--- src/rtl/vend_buyer_if.sv ---
// Buyer <-> requester/vending-machine signal bundle.
// master: the buyer block; slave: the requester plus vending machine side.
interface vend_buyer_if;
    logic              req_valid;
    logic [1:0]        req_item;
    logic [3:0]        req_n10;
    logic [3:0]        req_n50;
    logic              req_ready;
    logic [1:0]        item;
    logic              sel;
    logic              dollar_10;
    logic              dollar_50;
    logic signed [3:0] price;
    logic [2:0]        item_rels;
    logic              change_return;
    logic              done;
    logic [1:0]        done_item;
    logic [3:0]        done_change;
    logic [1:0]        done_err;

    modport master (
        input  req_valid, req_item, req_n10, req_n50, price, item_rels, change_return,
        output req_ready, item, sel, dollar_10, dollar_50,
               done, done_item, done_change, done_err
    );

    modport slave (
        output req_valid, req_item, req_n10, req_n50, price, item_rels, change_return,
        input  req_ready, item, sel, dollar_10, dollar_50,
               done, done_item, done_change, done_err
    );
endinterface

--- src/rtl/vend_buyer.sv ---
// Purchase sequencer: selects an item on the vending machine, feeds coins
// until the price is covered, collects the item and change, reports result.
module vend_buyer (
    input  logic         clk,
    input  logic         reset,
    vend_buyer_if.master bus
);
    localparam int unsigned ITEM_W = 2;
    localparam int unsigned CNT_W  = 4;
    localparam int unsigned ERR_W  = 2;

    localparam logic [ERR_W-1:0] ERR_NONE    = 2'b00;
    localparam logic [ERR_W-1:0] ERR_FUNDS   = 2'b01;
    localparam logic [ERR_W-1:0] ERR_TIMEOUT = 2'b10;
    localparam logic [ERR_W-1:0] ERR_ITEM    = 2'b11;

    typedef enum logic [2:0] {
        IDLE, SELECT, SETTLE0, COIN, SETTLE, COLLECT, DONE
    } state_t;

    state_t             state_q, state_d;
    logic [ITEM_W-1:0]  item_q, item_d;
    logic [CNT_W-1:0]   n10_q, n10_d;
    logic [CNT_W-1:0]   n50_q, n50_d;
    logic [CNT_W-1:0]   chg_q, chg_d;
    logic [CNT_W-1:0]   tmo_q, tmo_d;
    logic               rel_q, rel_d;
    logic [ITEM_W-1:0]  rel_item_q, rel_item_d;

    logic               req_ready_q, req_ready_d;
    logic [ITEM_W-1:0]  item_out_q, item_out_d;
    logic               sel_q, sel_d;
    logic               d10_q, d10_d;
    logic               d50_q, d50_d;
    logic               done_q, done_d;
    logic [ITEM_W-1:0]  done_item_q, done_item_d;
    logic [CNT_W-1:0]   done_change_q, done_change_d;
    logic [ERR_W-1:0]   done_err_q, done_err_d;

    logic               go_done;
    logic [ERR_W-1:0]   err_sel;
    logic               price_le0, price_ge0, price_ge5;

    assign price_le0 = ($signed(bus.price) <= 4'sd0);
    assign price_ge0 = ($signed(bus.price) >= 4'sd0);
    assign price_ge5 = ($signed(bus.price) >= 4'sd5);

    // State, working registers and registered outputs.
    always_ff @(posedge clk or posedge reset) begin
        if (reset) begin
            state_q       <= IDLE;
            item_q        <= '0;
            n10_q         <= '0;
            n50_q         <= '0;
            chg_q         <= '0;
            tmo_q         <= '0;
            rel_q         <= 1'b0;
            rel_item_q    <= '0;
            req_ready_q   <= 1'b1;
            item_out_q    <= '0;
            sel_q         <= 1'b0;
            d10_q         <= 1'b0;
            d50_q         <= 1'b0;
            done_q        <= 1'b0;
            done_item_q   <= '0;
            done_change_q <= '0;
            done_err_q    <= '0;
        end else begin
            state_q       <= state_d;
            item_q        <= item_d;
            n10_q         <= n10_d;
            n50_q         <= n50_d;
            chg_q         <= chg_d;
            tmo_q         <= tmo_d;
            rel_q         <= rel_d;
            rel_item_q    <= rel_item_d;
            req_ready_q   <= req_ready_d;
            item_out_q    <= item_out_d;
            sel_q         <= sel_d;
            d10_q         <= d10_d;
            d50_q         <= d50_d;
            done_q        <= done_d;
            done_item_q   <= done_item_d;
            done_change_q <= done_change_d;
            done_err_q    <= done_err_d;
        end
    end

    // Next-state, working-register updates and next output values.
    always_comb begin
        state_d       = state_q;
        item_d        = item_q;
        n10_d         = n10_q;
        n50_d         = n50_q;
        chg_d         = chg_q;
        tmo_d         = tmo_q;
        rel_d         = rel_q;
        rel_item_d    = rel_item_q;
        d10_d         = 1'b0;
        d50_d         = 1'b0;
        done_d        = 1'b0;
        done_item_d   = done_item_q;
        done_change_d = done_change_q;
        done_err_d    = done_err_q;
        go_done       = 1'b0;
        err_sel       = ERR_NONE;

        // Release and change are observed while paying and while collecting.
        if (state_q == SETTLE || state_q == COLLECT) begin
            if (bus.item_rels[2]) begin
                rel_d      = 1'b1;
                rel_item_d = bus.item_rels[1:0];
            end
            if (bus.change_return && chg_q != CNT_W'(15)) begin
                chg_d = chg_q + CNT_W'(1);
            end
        end

        case (state_q)
            IDLE: begin
                if (bus.req_valid) begin
                    item_d     = bus.req_item;
                    n10_d      = bus.req_n10;
                    n50_d      = bus.req_n50;
                    chg_d      = '0;
                    rel_d      = 1'b0;
                    rel_item_d = '0;
                    tmo_d      = '0;
                    state_d    = SELECT;
                end
            end
            SELECT:  state_d = SETTLE0;
            SETTLE0: state_d = SETTLE;
            SETTLE: begin
                if (price_le0) begin
                    tmo_d   = '0;
                    state_d = COLLECT;
                end else if (price_ge5 && n50_q != '0) begin
                    d50_d   = 1'b1;
                    n50_d   = n50_q - CNT_W'(1);
                    state_d = COIN;
                end else if (n10_q != '0) begin
                    d10_d   = 1'b1;
                    n10_d   = n10_q - CNT_W'(1);
                    state_d = COIN;
                end else if (n50_q != '0) begin
                    d50_d   = 1'b1;
                    n50_d   = n50_q - CNT_W'(1);
                    state_d = COIN;
                end else begin
                    go_done = 1'b1;
                    err_sel = ERR_FUNDS;
                end
            end
            COIN: state_d = SETTLE;
            COLLECT: begin
                if (rel_d && price_ge0 && !bus.change_return) begin
                    go_done = 1'b1;
                end else if (tmo_q == CNT_W'(15)) begin
                    go_done = 1'b1;
                    err_sel = ERR_TIMEOUT;
                end else begin
                    tmo_d = tmo_q + CNT_W'(1);
                end
            end
            DONE:    state_d = IDLE;
            default: state_d = IDLE;
        endcase

        // Completion: latch the result, flagging a wrong released item.
        if (go_done) begin
            state_d       = DONE;
            done_d        = 1'b1;
            done_item_d   = rel_item_d;
            done_change_d = chg_d;
            if (err_sel == ERR_NONE && rel_d && rel_item_d != item_q) begin
                done_err_d = ERR_ITEM;
            end else begin
                done_err_d = err_sel;
            end
        end

        req_ready_d = (state_d == IDLE);
        sel_d       = (state_d == SELECT);
        item_out_d  = (state_d == IDLE) ? '0 : item_d;
    end

    assign bus.req_ready   = req_ready_q;
    assign bus.item        = item_out_q;
    assign bus.sel         = sel_q;
    assign bus.dollar_10   = d10_q;
    assign bus.dollar_50   = d50_q;
    assign bus.done        = done_q;
    assign bus.done_item   = done_item_q;
    assign bus.done_change = done_change_q;
    assign bus.done_err    = done_err_q;
endmodule

--- src/flat_wrapper.sv ---
// flat-port wrapper written by rule: the top's interface ports become plain ports
module vend_buyer_flat 
  (clk, reset, bus_req_valid, bus_req_item, bus_req_n10, bus_req_n50, bus_price, bus_item_rels, bus_change_return, bus_req_ready, bus_item, bus_sel, bus_dollar_10, bus_dollar_50, bus_done, bus_done_item, bus_done_change, bus_done_err);
  vend_buyer_if bus_i ();
  input  logic clk;
  input  logic reset;
  input wire logic [$bits(bus_i.req_valid)-1:0] bus_req_valid;
  input wire logic [$bits(bus_i.req_item)-1:0] bus_req_item;
  input wire logic [$bits(bus_i.req_n10)-1:0] bus_req_n10;
  input wire logic [$bits(bus_i.req_n50)-1:0] bus_req_n50;
  input wire logic [$bits(bus_i.price)-1:0] bus_price;
  input wire logic [$bits(bus_i.item_rels)-1:0] bus_item_rels;
  input wire logic [$bits(bus_i.change_return)-1:0] bus_change_return;
  output wire logic [$bits(bus_i.req_ready)-1:0] bus_req_ready;
  output wire logic [$bits(bus_i.item)-1:0] bus_item;
  output wire logic [$bits(bus_i.sel)-1:0] bus_sel;
  output wire logic [$bits(bus_i.dollar_10)-1:0] bus_dollar_10;
  output wire logic [$bits(bus_i.dollar_50)-1:0] bus_dollar_50;
  output wire logic [$bits(bus_i.done)-1:0] bus_done;
  output wire logic [$bits(bus_i.done_item)-1:0] bus_done_item;
  output wire logic [$bits(bus_i.done_change)-1:0] bus_done_change;
  output wire logic [$bits(bus_i.done_err)-1:0] bus_done_err;
  assign bus_i.req_valid = bus_req_valid;
  assign bus_i.req_item = bus_req_item;
  assign bus_i.req_n10 = bus_req_n10;
  assign bus_i.req_n50 = bus_req_n50;
  assign bus_i.price = bus_price;
  assign bus_i.item_rels = bus_item_rels;
  assign bus_i.change_return = bus_change_return;
  assign bus_req_ready = bus_i.req_ready;
  assign bus_item = bus_i.item;
  assign bus_sel = bus_i.sel;
  assign bus_dollar_10 = bus_i.dollar_10;
  assign bus_dollar_50 = bus_i.dollar_50;
  assign bus_done = bus_i.done;
  assign bus_done_item = bus_i.done_item;
  assign bus_done_change = bus_i.done_change;
  assign bus_done_err = bus_i.done_err;
  vend_buyer u_core (.clk(clk), .reset(reset), .bus(bus_i));
endmodule
--- config.mk ---
export PLATFORM = ihp-sg13g2
export DESIGN_NAME = vend_buyer_flat
export DESIGN_NICKNAME = d
export VERILOG_FILES = /design/src/rtl/vend_buyer_if.sv /design/src/rtl/vend_buyer.sv /design/src/flat_wrapper.sv
export SDC_FILE = /design/constraint.sdc
export NUM_CORES = 1
export LEC_CHECK = 0
export ABC_CLOCK_PERIOD_IN_PS = 1000
export BUFFER_PORTS_ARGS = -buffer_cell sg13g2_buf_4
export CORE_MARGIN = 25
export CORE_UTILIZATION = 50
export CTS_BUF_LIST = sg13g2_buf_8
export DETAILED_ROUTE_END_ITERATION = 12
export HOLD_SLACK_MARGIN = 0.02
export PLACE_DENSITY = 0.76
export SLEW_MARGIN = 20
export SYNTH_ARGS = -nofsm -noshare
export SYNTH_HDL_FRONTEND = slang
export SYNTH_SLANG_ARGS = --single-unit
--- constraint.sdc ---
create_clock -name clk -period 1 [get_ports clk]
set_input_delay 0.2 -clock clk [delete_from_list [all_inputs] [get_ports clk]]
set_output_delay 0.2 -clock clk [all_outputs]
set_load 0.01 [all_outputs]
* Word-level counts from Yosys, hierarchy flattened
Cells that the tools add are included.
W data, S select, Z words.
** Word-level totals
- Register bits after elaboration :: 39
- Input port bits :: 21
- Word-level logic and storage cells :: 124
** Operators by class
- Add/sub/neg operators :: 4
- Order comparisons :: 3
- Equality and inequality tests :: 18
- Multiplexer cells :: 63
- Reduce and logical (&&, ||, !) cells :: 19
** Operators with widths (count)
- $mux W4 :: 17
- $mux W2 :: 13
- $mux W1 :: 21
- $mux W3 :: 6
- $pmux W4 S2 :: 2
- $pmux W3 S5 :: 1
- $reduce_and A5 Y1 :: 3
- $ne A2 B2 Y1 const B :: 6
- $pmux W4 S3 :: 1
- $add A4 B1 Y4 const B :: 2
- $reduce_bool A4 Y1 :: 2
- $sub A4 B1 Y4 const B :: 2
- $eq A3 B1 Y1 const B :: 2
- $eq A3 B2 Y1 const B :: 2
- $eq A3 B3 Y1 const B :: 2
- $logic_and A1 B1 Y1 :: 6
- $logic_not A3 Y1 :: 2
- $ne A3 B3 Y1 const B :: 2
- $eq A4 B4 Y1 const B :: 1
- $ge A4 B1 Y1 const B :: 1
- $ge A4 B4 Y1 const B :: 1
- $le A4 B1 Y1 const B :: 1
- $ne A4 B4 Y1 const B :: 1
- $pmux W2 S2 :: 1
- other kinds (9) :: 9

* Depth between registers and ports, before layout
Gate-level depths: netlist of run 1.
- Depth in word-level cells :: 11
- Mapped depth :: 8
- Gate-level depth less buffers :: 6

* Worst setup path after synthesis of run 1
OpenSTA, ideal clock, no wires.
- Path type :: register to register
- From :: register u_core.state_q[1]
- To :: register u_core.done_change_q[1] (netlist: u_core.bus.done_change[1])
- Library setup time :: 0.122 ns
- Arrival :: 0.998 ns
- Required time :: 0.878 ns
- Setup slack :: -0.120 ns
- Cell stages (with the launch flop) :: 9
- Path buffers :: 3
- Clock period less this slack :: 1.120 ns
- Cell sequence :: dfrbpq_1 > buf_16 > nand3b_1 > buf_4 > a21oi_2 > o21ai_1 > o21ai_1 > buf_4 > mux2_1
** On the way
- Longest elaborated chain between the ends :: 7
- Elaborated cells between the ends (all ways) :: 12
- Classes of those cells :: 2 x eq/ne; 6 x mux; 4 x reduce/logical
** RTL lines
- start, declared :: RTL line vend_buyer.sv:21 : state_t state_q, state_d;
- start signal, assigned :: RTL line vend_buyer.sv:69 : state_q <= state_d;
- $eq A3 B3 Y1 :: RTL line vend_buyer.sv:109, vend_buyer.sv:119
- $logic_or A1 B1 Y1 :: RTL line vend_buyer.sv:109 : if (state_q == SETTLE || state_q == COLLECT) begin
- $mux W1 :: RTL line vend_buyer.sv:109
- $logic_and A1 B1 Y1 (2 in a row) :: RTL line vend_buyer.sv:157 : if (rel_d && price_ge0 && !bus.change_return) begin
- $mux W1 :: RTL line vend_buyer.sv:157
- $pmux W1 S2 :: RTL line vend_buyer.sv:119 : case (state_q)
- end signal, assigned :: RTL line vend_buyer.sv:84 : done_change_q <= done_change_d;
- end, declared :: RTL line vend_buyer.sv:37 : logic [CNT_W-1:0] done_change_q, done_change_d;
Parallel ways exist; a longest one is shown, timed or not.
A chain may end at the register's enable or synchronous reset.

* Worst setup path after layout of run 1
- From :: register u_core.state_q[2]
- To :: register u_core.done_item_q[1] (netlist: u_core.bus.done_item[1])
** On the way
- Longest elaborated chain between the ends :: 7
- Elaborated cells between the ends (all ways) :: 12
- Classes of those cells :: 2 x eq/ne; 6 x mux; 4 x reduce/logical
** RTL lines
- $eq A3 B3 Y1 :: RTL line vend_buyer.sv:109, vend_buyer.sv:119
- $logic_or A1 B1 Y1 :: RTL line vend_buyer.sv:109
- $mux W1 :: RTL line vend_buyer.sv:109
- $logic_and A1 B1 Y1 (2 in a row) :: RTL line vend_buyer.sv:157
- $mux W1 :: RTL line vend_buyer.sv:157
- $pmux W1 S2 :: RTL line vend_buyer.sv:119
- end signal, assigned :: RTL line vend_buyer.sv:83 : done_item_q <= done_item_d;
- end, declared :: RTL line vend_buyer.sv:36 : logic [ITEM_W-1:0] done_item_q, done_item_d;
Parallel ways exist; a longest one is shown, timed or not.

==> results of run 1 <==
-- layer usage --
metal	global-route usage, %	part of all wire (%)	vias up
Metal5	0	0	-
Metal4	0.447	6.2	0
Metal3	8.18	39	84
Metal2	15.7	55	915
Metal1	-	-	1097
-- synth_stat cells, types with 2 or more instances --
master	n	area [um2]
a21oi_1	25	227
nand4_1	7	76.2
mux2_1	9	163
buf_16	2	90.7
nor2_1	12	87.1
mux2_2	3	59.9
inv_1	15	81.6
o21ai_1	13	118
and2_1	7	63.5
nor2b_1	9	81.6
xnor2_1	2	29.0
or4_1	2	29.0
nand3b_1	7	88.9
nor4_1	5	54.4
nand3_1	5	45.4
nand2_1	14	102
dfrbpq_1	39	1910
a22oi_1	8	86.8
buf_4	5	72.6
nor3_1	7	63.5
a21o_1	5	63.5
a221oi_1	3	43.5
nor4_2	2	43.5
nand2b_1	5	45.4
-- power groups by stage --
stage / sequential (mW) / combinational [mW] / clock, mW
finish: 3.25 / 2.48 / 1.11
detailed placement: 3.25 / 2.18 / 0
floorplan: 3.29 / 1.25 / 0
global route: 3.30 / 2.74 / 1.19
CTS: 3.24 / 2.30 / 1.13
global placement: 3.23 / 2.12 / 0
-- state kept, by name (all words and copies together), names as in the netlist, 2 cells and up --
name                    cells
u_core.bus.done_change      4
u_core.bus.done_err         2
u_core.bus.done_item        2
u_core.bus.item             2
u_core.chg_q                4
u_core.item_q               2
u_core.n10_q                4
u_core.n50_q                4
u_core.rel_item_q           2
u_core.state_q              3
u_core.tmo_q                4
-- stage by stage --
step	utilization (%)	setup slack, ns	hold slack, ns	total power [mW]	std cells
after floorplan	-	-0.0895	0.263	4.54	222
after global placement	66.7	-0.124	0.275	5.36	327
after detailed placement	66.7	-0.147	0.285	5.43	327
after CTS	71.9	-0.0754	0.207	6.67	352
after global routing	73.9	-0.187	0.201	7.23	357
final	73.9	-0.149	0.215	6.84	357
-- how the worst max path moves through the flow --
stage                            startpoint                        end  depth (start not counted)  slack [ns]
final                     u_core.state_q[2]    u_core.bus.done_item[1]                          7       -0.15
after CTS                   u_core.n50_q[1]            u_core.n10_q[0]                          6       -0.08
after detailed placement       bus_price[3]  u_core.bus.done_change[2]                          6       -0.15
after floorplan           u_core.state_q[1]  u_core.bus.done_change[1]                          8       -0.09
after global placement    u_core.state_q[2]            u_core.n50_q[1]                          8       -0.12
after global routing      u_core.state_q[2]    u_core.bus.done_item[0]                          7       -0.19
-- cell type report --
class                   count  area [um2]
clock buffers               9         212
clock inverters             7        38.1
fillers                   324        1900
inverters                  16        94.3
multi-input cells         159        1790
flip-flops and latches     39        1920
repair buffers            127        1320
-- kinds of logic (layout without fill, tap and decap cells) --
kind of cell	Yosys count	after routing	share of synthesized area, %
DFF	39	39	49.6
and+or+nand+nor	90	90	22.8
buffers and inverters	24	159	6.78
xor gates and xnor gates	2	2	0.753
muxes	12	12	5.79
AOI/OAI and AO/OA	55	55	14.3
-- repair_timing --
item | 4_1_cts | 5_1_grt
setup buffers | 9 | 5
pin swaps | 12 | 15
setup endpoints to repair | 23 | 28
gates resized for setup | 12 | 21
-- critical path, delay by kind of cell (launching register included) --
| kind | cells | cell delay [ns] |
|---|---|---|
| buffers and inverters | 2 | 0.21 |
| AND/OR/NAND/NOR | 1 | 0.13 |
| AO/OA/AOI/OAI | 3 | 0.32 |
| flip-flops | 1 | 0.20 |
| multiplexers | 1 | 0.16 |
==> impl_metrics.py, run 1 <==
metrics = {
    "status": {
        "outcome": "complete, but fails checks",
        "violations": "negative setup slack",
    },
    "cells_and_area": {
        "fin_nets": 373,
        "final_area_um2": 5370,
        "antennaDiodeCount": 0,
        "area_delta_synth_final_pct": 39.2,
        "drive_gt1_share_pct": 30.0,
        "final_common_cell": "buf_1",
        "layout_common_cells": "buf_1 (64), buf_4 (38), dfrbpq_1 (34), inv_1 (21), buf_2 (20)",
    },
    "drt": {
        "drt.antenna.violating_nets": 0,
        "wirelength_um": 8210,
        "routed_via_density": 5.87,
        "metal3_length_um": 3170,
        "num_vias": 2096,
        "wl_metal4_um": 507,
        "drtIter0Drc": 135,
        "post_drt_wl_per_cell_um": 23.0,
        "first_pass_iters": 4,
        "metal2_length_um": 4530,
        "drc": 0,
    },
    "flow_run": {
        "cap_viol_max_count": 0,
    },
    "global_routing": {
        "grt_pass1_vias": 2082,
        "grt_max_degree": 9,
        "grt_antenna_before_repair": 0,
        "overflow": 0,
        "grt_use_total_pct": 5.85,
        "grt_pass1_wl_um": 12800,
    },
    "power_and_ir_drop": {
        "power.internal_mw": 4.97,
        "seqPwrFrac_pct": 47.5,
        "powerDensity_nw_per_um2": 1280,
        "p_leak_nw": 162,
        "p_comb_share_pct": 36.2,
        "power.share.clock_pct": 16.2,
        "p_sw_mw": 1.87,
        "swShare_pct": 27.3,
        "ir_worst_vdd_v": 0.0120,
    },
    "clock_network": {
        "h-tree-depth": 3,
        "cts_made_buffers": 9,
        "numClockSinks": 39,
        "cts_tree": "done",
        "clk_path_buf_depth": 2,
        "clock_latency_ns": 0.17,
        "cts_hold_buffers": 0,
        "clockRootBuffer": "buf_8",
        "path_clk_slew_ns": 0.03,
    },
    "yosys": {
        "syn_inst": 222,
        "ys_ff_latch": 39,
        "syn_area_um2": 3860,
        "yosys.cell_types.count": 35,
        "ys_warn_count": 1,
        "syn_nets": 243,
        "avgSynthCellArea_um2": 17.4,
        "synth-seq-area-share_pct": 49.6,
        "synthFlopType": "dfrbpq_1",
    },
    "hold_path": {
        "whs_path_depth": 2,
        "hold_class": "primary input to register",
        "min_to": "u_core.n50_q[3]",
        "min_from": "bus_req_n50[3]",
    },
    "setup_path": {
        "cpMostUsedCell": "o21ai_1",
        "r2r_start": "u_core.state_q[2]",
        "crit_required_ns": 1.05,
        "cp-start-kind": "register",
        "crit_fanout": 8,
        "r2r_cells": 7,
        "r2r_end": "u_core.bus.done_item[1]",
        "arrival_ns": 1.20,
        "slowest_stage": "dfrbpq_2",
        "max_stage_delay_ns": 0.20,
        "path_cells": "buf_2, nand3b_1, a21oi_2, o21ai_1, o21ai_1, buf_8, mux2_1",
        "end_kind": "register",
        "crit_type": "register to register",
        "regToRegSetupSlack_ns": -0.15,
    },
    "floorplanning": {
        "core-area_um2": 7260,
        "start_util_pct": 53.1,
        "die_h_um": 138,
        "num_rows": 22,
        "die_area_um2": 19000,
        "die_w_um": 138,
        "tap_cells": 0,
        "ios": 36,
    },
    "timing": {
        "setup_tns_ns": -1.81,
        "slew-limit-headroom_pct": 89.9,
        "skew_ns": 0.00377,
        "setup_violations": 23,
        "fin_ws_ns": -0.149,
        "finalMaxSlewViolations": 0,
        "fanout_violations": 0,
        "fin_crit_sh_pct": 115,
        "post-route-min-period_ns": 1.15,
        "fmax_mhz": 871,
        "tightest_slew_ns": 0.253,
        "grt_setup_unrepaired": "true",
        "hold_viol": 0,
    },
    "placement": {
        "gp_congestion": 0.460,
        "place_area_um2": 4850,
        "hpwl_um": 6200,
        "io_buffers": 35,
    },
}
Power figures use the tool's default switching activity.
==> run 2: changes to the inputs <==
--- a/config.mk
+++ b/config.mk
@@ -7,12 +7,14 @@
 export LEC_CHECK = 0
 export ABC_CLOCK_PERIOD_IN_PS = 1000
 export BUFFER_PORTS_ARGS = -buffer_cell sg13g2_buf_4
+export CELL_PAD_IN_SITES_DETAIL_PLACEMENT = 0
+export CELL_PAD_IN_SITES_GLOBAL_PLACEMENT = 1
 export CORE_MARGIN = 25
-export CORE_UTILIZATION = 50
+export CORE_UTILIZATION = 42
 export CTS_BUF_LIST = sg13g2_buf_8
 export DETAILED_ROUTE_END_ITERATION = 12
 export HOLD_SLACK_MARGIN = 0.02
-export PLACE_DENSITY = 0.76
+export PLACE_DENSITY_LB_ADDON = 0.1
 export SLEW_MARGIN = 20
 export SYNTH_ARGS = -nofsm -noshare
 export SYNTH_HDL_FRONTEND = slang
==> run 2 against run 1 <==
Effect of this change: clock power rose by 4%; global-route usage grew 0.083 points; the flow still finishes with violations (negative setup slack); non-clock buffer count increased by 13; critical path type unchanged; total power is 3.0% higher; sequential power barely moved; clock-buffer cell count stayed put; sequential cell count stayed put; maximum frequency is 3.0% higher; design area is 4.3% higher.
==> impl_metrics.py, run 2 (synthesis results as in run 1) <==
metrics = {
    "status": {
        "outcome": "complete, but fails checks",
        "violations": "negative setup slack",
    },
    "flow_run": {
        "cap_viol_max_count": 0,
    },
    "cells_and_area": {
        "fin_nets": 386,
        "antennaDiodeCount": 0,
        "area_delta_synth_final_pct": 45.1,
        "drive_gt1_share_pct": 33.5,
        "final_common_cell": "buf_1",
        "final_util_pct": 64.9,
        "final_area_um2": 5600,
        "fillers": 446,
        "layout_common_cells": "buf_1 (72), buf_4 (40), dfrbpq_1 (32), inv_1 (21), buf_2 (19)",
        "instances_no_fill": 370,
    },
    "timing": {
        "hold_viol": 0,
        "fmax_mhz": 897,
        "setup_violations": 17,
        "fin_ws_ns": -0.115,
        "fanout_violations": 0,
        "finalMaxSlewViolations": 0,
        "tightest_slew_ns": 0.181,
        "skew_ns": 0.00609,
        "fin_crit_sh_pct": 111,
        "post-route-min-period_ns": 1.11,
        "slew-limit-headroom_pct": 92.8,
        "grt_setup_unrepaired": "true",
    },
    "setup_path": {
        "cp-start-kind": "register",
        "arrival_ns": 1.15,
        "crit_type": "register to register",
        "r2r_start": "u_core.n50_q[3]",
        "crit_fanout": 6,
        "regToRegSetupSlack_ns": -0.11,
        "crit_required_ns": 1.03,
        "end_kind": "register",
        "crit_start": "u_core.n50_q[3]",
    },
    "placement": {
        "gp_congestion": 0.487,
        "dp_slack_ns": -0.213,
        "io_buffers": 35,
        "hpwl_um": 6530,
        "dp.cells": 327,
        "place_area_um2": 4870,
    },
    "power_and_ir_drop": {
        "ir_worst_vdd_v": 0.00976,
        "powerDensity_nw_per_um2": 1260,
        "p_leak_nw": 229,
    },
    "drt": {
        "num_vias": 2099,
        "first_pass_iters": 4,
        "drc": 0,
        "wl_metal4_um": 264,
        "post_drt_wl_per_cell_um": 24.5,
        "drt.antenna.violating_nets": 0,
        "drtIter0Drc": 173,
        "metal3_length_um": 3580,
        "metal2_length_um": 5210,
        "routed_via_density": 5.67,
        "wirelength_um": 9050,
    },
    "floorplanning": {
        "core-area_um2": 8620,
        "start_util_pct": 44.7,
        "die_h_um": 146,
        "die_w_um": 146,
        "num_rows": 24,
        "ios": 36,
        "die_area_um2": 21300,
        "tap_cells": 0,
    },
    "global_routing": {
        "grt_max_degree": 9,
        "overflow": 0,
        "grt_pass1_wl_um": 14000,
        "grt_antenna_before_repair": 0,
        "grt_pass1_vias": 2151,
        "grt_use_total_pct": 5.93,
    },
    "clock_network": {
        "clk_path_buf_depth": 2,
        "cts_made_buffers": 9,
        "cts_tree": "done",
        "clockRootBuffer": "buf_8",
        "path_clk_slew_ns": 0.03,
        "clock_latency_ns": 0.17,
        "numClockSinks": 39,
        "h-tree-depth": 3,
        "cts_hold_buffers": 0,
    },
    "hold_path": {
        "min_from": "bus_req_n10[3]",
        "hold_class": "primary input to register",
    },
}
==> run 2: cell count changes in the layout (fill, tap and decap cells not counted), sizes merged <==
cell and change:
buf +13
==> run 2: final cells by class <==
cell class                      instances  area, um2  share of cell area [%]
Clock inverter                          7       38.1                   0.681
Sequential cell                        39       1920                    34.4
Inverter                               16       94.3                    1.69
Multi-Input combinational cell        159       1840                    32.9
Timing Repair Buffer                  140       1490                    26.6
Clock buffer                            9        212                    3.79
==> run 2: worst max-delay path, cell delays in order (launching register included) <==
cell and delay [ns]:
dfrbpq_2 0.18, nor4_2 0.19, buf_1 0.12, buf_1 0.09, o21ai_1 0.07, buf_2 0.12
and2_1 0.10, a22oi_1 0.10
==> run 2: metrics by stage <==
stage	setup TNS [ns]	hold WS (ns)	power [mW]
3_3_place_gp	-2.10	0.281	5.40
5_1_grt	-3.27	0.200	7.43
2_1_floorplan	-0.667	0.263	4.54
6_report	-1.41	0.215	7.04
3_5_place_dp	-2.64	0.286	5.44
4_1_cts	-1.06	0.206	6.90
==> run 2: timing repair <==
action	in CTS	in global routing
pin swaps	22	24
setup endpoints to repair	26	32
resized for setup	31	26
setup buffers	22	7
==> run 2: per-layer routing <==
layer	up-vias	part of all wire, %	track usage (%)
Metal2	927	58	16.0
Metal1	1126	-	-
Metal5	-	0	0
Metal4	0	2.9	0.0853
Metal3	46	39	8.51
==> run 2: worst paths after layout <==
| path | end | depth (start not counted) |
|---|---|---|
| max reg2reg | u_core.n50_q[2] | 7 |
| min | u_core.n10_q[3] | 2 |
| max in group asynchronous | u_core.state_q[0] | 4 |
| max | u_core.n50_q[2] | 7 |
| min in group asynchronous | u_core.n10_q[3] | 2 |
| min reg2reg | u_core.tmo_q[3] | 2 |
==> run 2: power breakdown <==
group	internal, mW	switching [mW]	total [mW]
clock	0.682	0.464	1.15
sequential	2.99	0.282	3.28
combinational	1.38	1.24	2.62
total	5.06	1.98	7.04
==> run 3: changes to the inputs <==
--- a/config.mk
+++ b/config.mk
@@ -14,7 +14,7 @@
 export CTS_BUF_LIST = sg13g2_buf_8
 export DETAILED_ROUTE_END_ITERATION = 12
 export HOLD_SLACK_MARGIN = 0.02
-export PLACE_DENSITY_LB_ADDON = 0.1
+export PLACE_DENSITY = 0.81
 export SLEW_MARGIN = 20
 export SYNTH_ARGS = -nofsm -noshare
 export SYNTH_HDL_FRONTEND = slang
==> run 3 against run 2 <==
Effect of this change: the run still ends with negative setup slack unresolved; combinational power shrank 9.2%; sequential cell count is the same; maximum frequency shrank 2.1%; global-route usage shrank 0.57 points; die area is the same; register-to-register slack lost 0.02 ns; cell count shrank 2.7%; non-clock buffer count shrank 10; first-iteration DRC count shrank 21%; wire length shrank 11%; highest routed layer unchanged.
==> impl_metrics.py, run 3 (synthesis results as in run 1) <==
metrics = {
    "power_and_ir_drop": {
        "p_leak_nw": 241,
        "powerDensity_nw_per_um2": 1270,
        "ir_worst_vdd_v": 0.0154,
    },
    "hold_path": {
        "min_from": "bus_req_n10[3]",
        "hold_class": "primary input to register",
        "whs_path_depth": 2,
    },
    "timing": {
        "post-route-min-period_ns": 1.14,
        "finalMaxSlewViolations": 0,
        "fin_ws_ns": -0.138,
        "fmax_mhz": 878,
        "grt_setup_unrepaired": "true",
        "slew-limit-headroom_pct": 91.4,
        "skew_ns": 0.00508,
        "fin_crit_sh_pct": 114,
        "setup_violations": 18,
        "hold_viol": 0,
        "setup_tns_ns": -1.56,
        "tightest_slew_ns": 0.215,
        "fanout_violations": 0,
    },
    "drt": {
        "wirelength_um": 8100,
        "routed_via_density": 5.69,
        "metal3_length_um": 3400,
        "drt.antenna.violating_nets": 0,
        "num_vias": 2050,
        "drtIter0Drc": 136,
        "metal2_length_um": 4610,
        "wl_metal4_um": 86,
        "first_pass_iters": 4,
        "drc": 0,
        "post_drt_wl_per_cell_um": 22.5,
    },
    "setup_path": {
        "path_cells": "nor2b_2, nand3b_1, buf_1, o21ai_1, buf_8, mux2_1",
        "slowest_stage": "dfrbpq_2",
        "crit_start": "u_core.state_q[2]",
        "crit_type": "register to register",
        "arrival_ns": 1.19,
        "r2r_start": "u_core.state_q[2]",
        "end_kind": "register",
        "cp_num_buf_inv": 2,
        "cp-start-kind": "register",
        "crit_fanout": 8,
        "cp_num_cells": 6,
        "cp_top_family": "simple AND/OR/NAND/NOR gates",
        "max_stage_delay_ns": 0.21,
        "crit_required_ns": 1.05,
        "r2r_cells": 6,
    },
    "floorplanning": {
        "tap_cells": 0,
        "core-area_um2": 8620,
        "die_area_um2": 21300,
        "ios": 36,
        "num_rows": 24,
        "die_h_um": 146,
        "die_w_um": 146,
        "start_util_pct": 44.7,
    },
    "global_routing": {
        "overflow": 0,
        "grt_pass1_vias": 2165,
        "grt_use_total_pct": 5.36,
        "grt_pass1_wl_um": 13000,
        "grt_max_degree": 9,
        "grt_antenna_before_repair": 0,
    },
    "clock_network": {
        "cts_made_buffers": 9,
        "numClockSinks": 39,
        "cts_hold_buffers": 0,
        "h-tree-depth": 3,
        "clk_path_buf_depth": 2,
        "clock_latency_ns": 0.17,
        "clockRootBuffer": "buf_8",
        "cts_tree": "done",
        "path_clk_slew_ns": 0.03,
    },
    "cells_and_area": {
        "final_common_cell": "buf_1",
        "antennaDiodeCount": 0,
        "drive_gt1_share_pct": 25.8,
        "fin_nets": 376,
        "area_delta_synth_final_pct": 37.9,
        "layout_common_cells": "buf_1 (78), buf_4 (37), dfrbpq_1 (35), inv_1 (21), a21oi_1 (18)",
        "final_util_pct": 61.7,
    },
    "placement": {
        "dp_slack_ns": -0.179,
        "hpwl_um": 6240,
        "io_buffers": 35,
        "gp_congestion": 0.481,
    },
    "status": {
        "violations": "negative setup slack",
        "outcome": "complete, but fails checks",
    },
    "flow_run": {
        "cap_viol_max_count": 0,
    },
}
run 3: final cells by class:
class	count	area (um2)
inverter	16	90.7
multi-input combinational	159	1770
clock inverter	7	38.1
sequential	39	1920
clock buffer	9	212
fill	467	3310
timing repair buffer	130	1280
run 3: metal layers:
metal,track usage [%],vias to the layer above,share of wire (%)
Metal1,-,1100,-
Metal2,13.7,927,57
Metal3,8.36,23,42
Metal4,0,0,1.1
Metal5,0,-,0
run 3: final timing paths:
path / to / slack (ns)
worst min-delay path: u_core.n10_q[3] / 0.22
worst max-delay path: u_core.bus.done_change[0] / -0.14
max in group asynchronous: u_core.bus.item[0] / 0.42
worst max register to register: u_core.bus.done_change[0] / -0.14
min in group asynchronous: u_core.rel_q / 0.30
worst min register to register: u_core.tmo_q[3] / 0.29
run 3: where the power goes:
part | switching [mW] | internal [mW]
logic | 1.15 | 1.23
registers | 0.271 | 2.98
clock network | 0.430 | 0.681
total | 1.85 | 4.89
run 3: timing repair:
action                                  in CTS  in global routing
setup buffers                               11                 11
endpoints found under the setup margin      22                 29
hold endpoints to repair                     0                  0
pin swaps                                    9                 10
resized for setup                           12                 11
run 3: through the flow:
stage                     total power, mW  std cells  hold WS [ns]  cell area (um2)
after floorplan                      4.54        222         0.263             3880
after global placement               5.37        324         0.277             4800
after detailed placement             5.40        324         0.283             4800
after CTS                            6.65        351         0.211             5190
final                                6.74        360         0.218             5320
after global routing                 7.17        360         0.210             5320
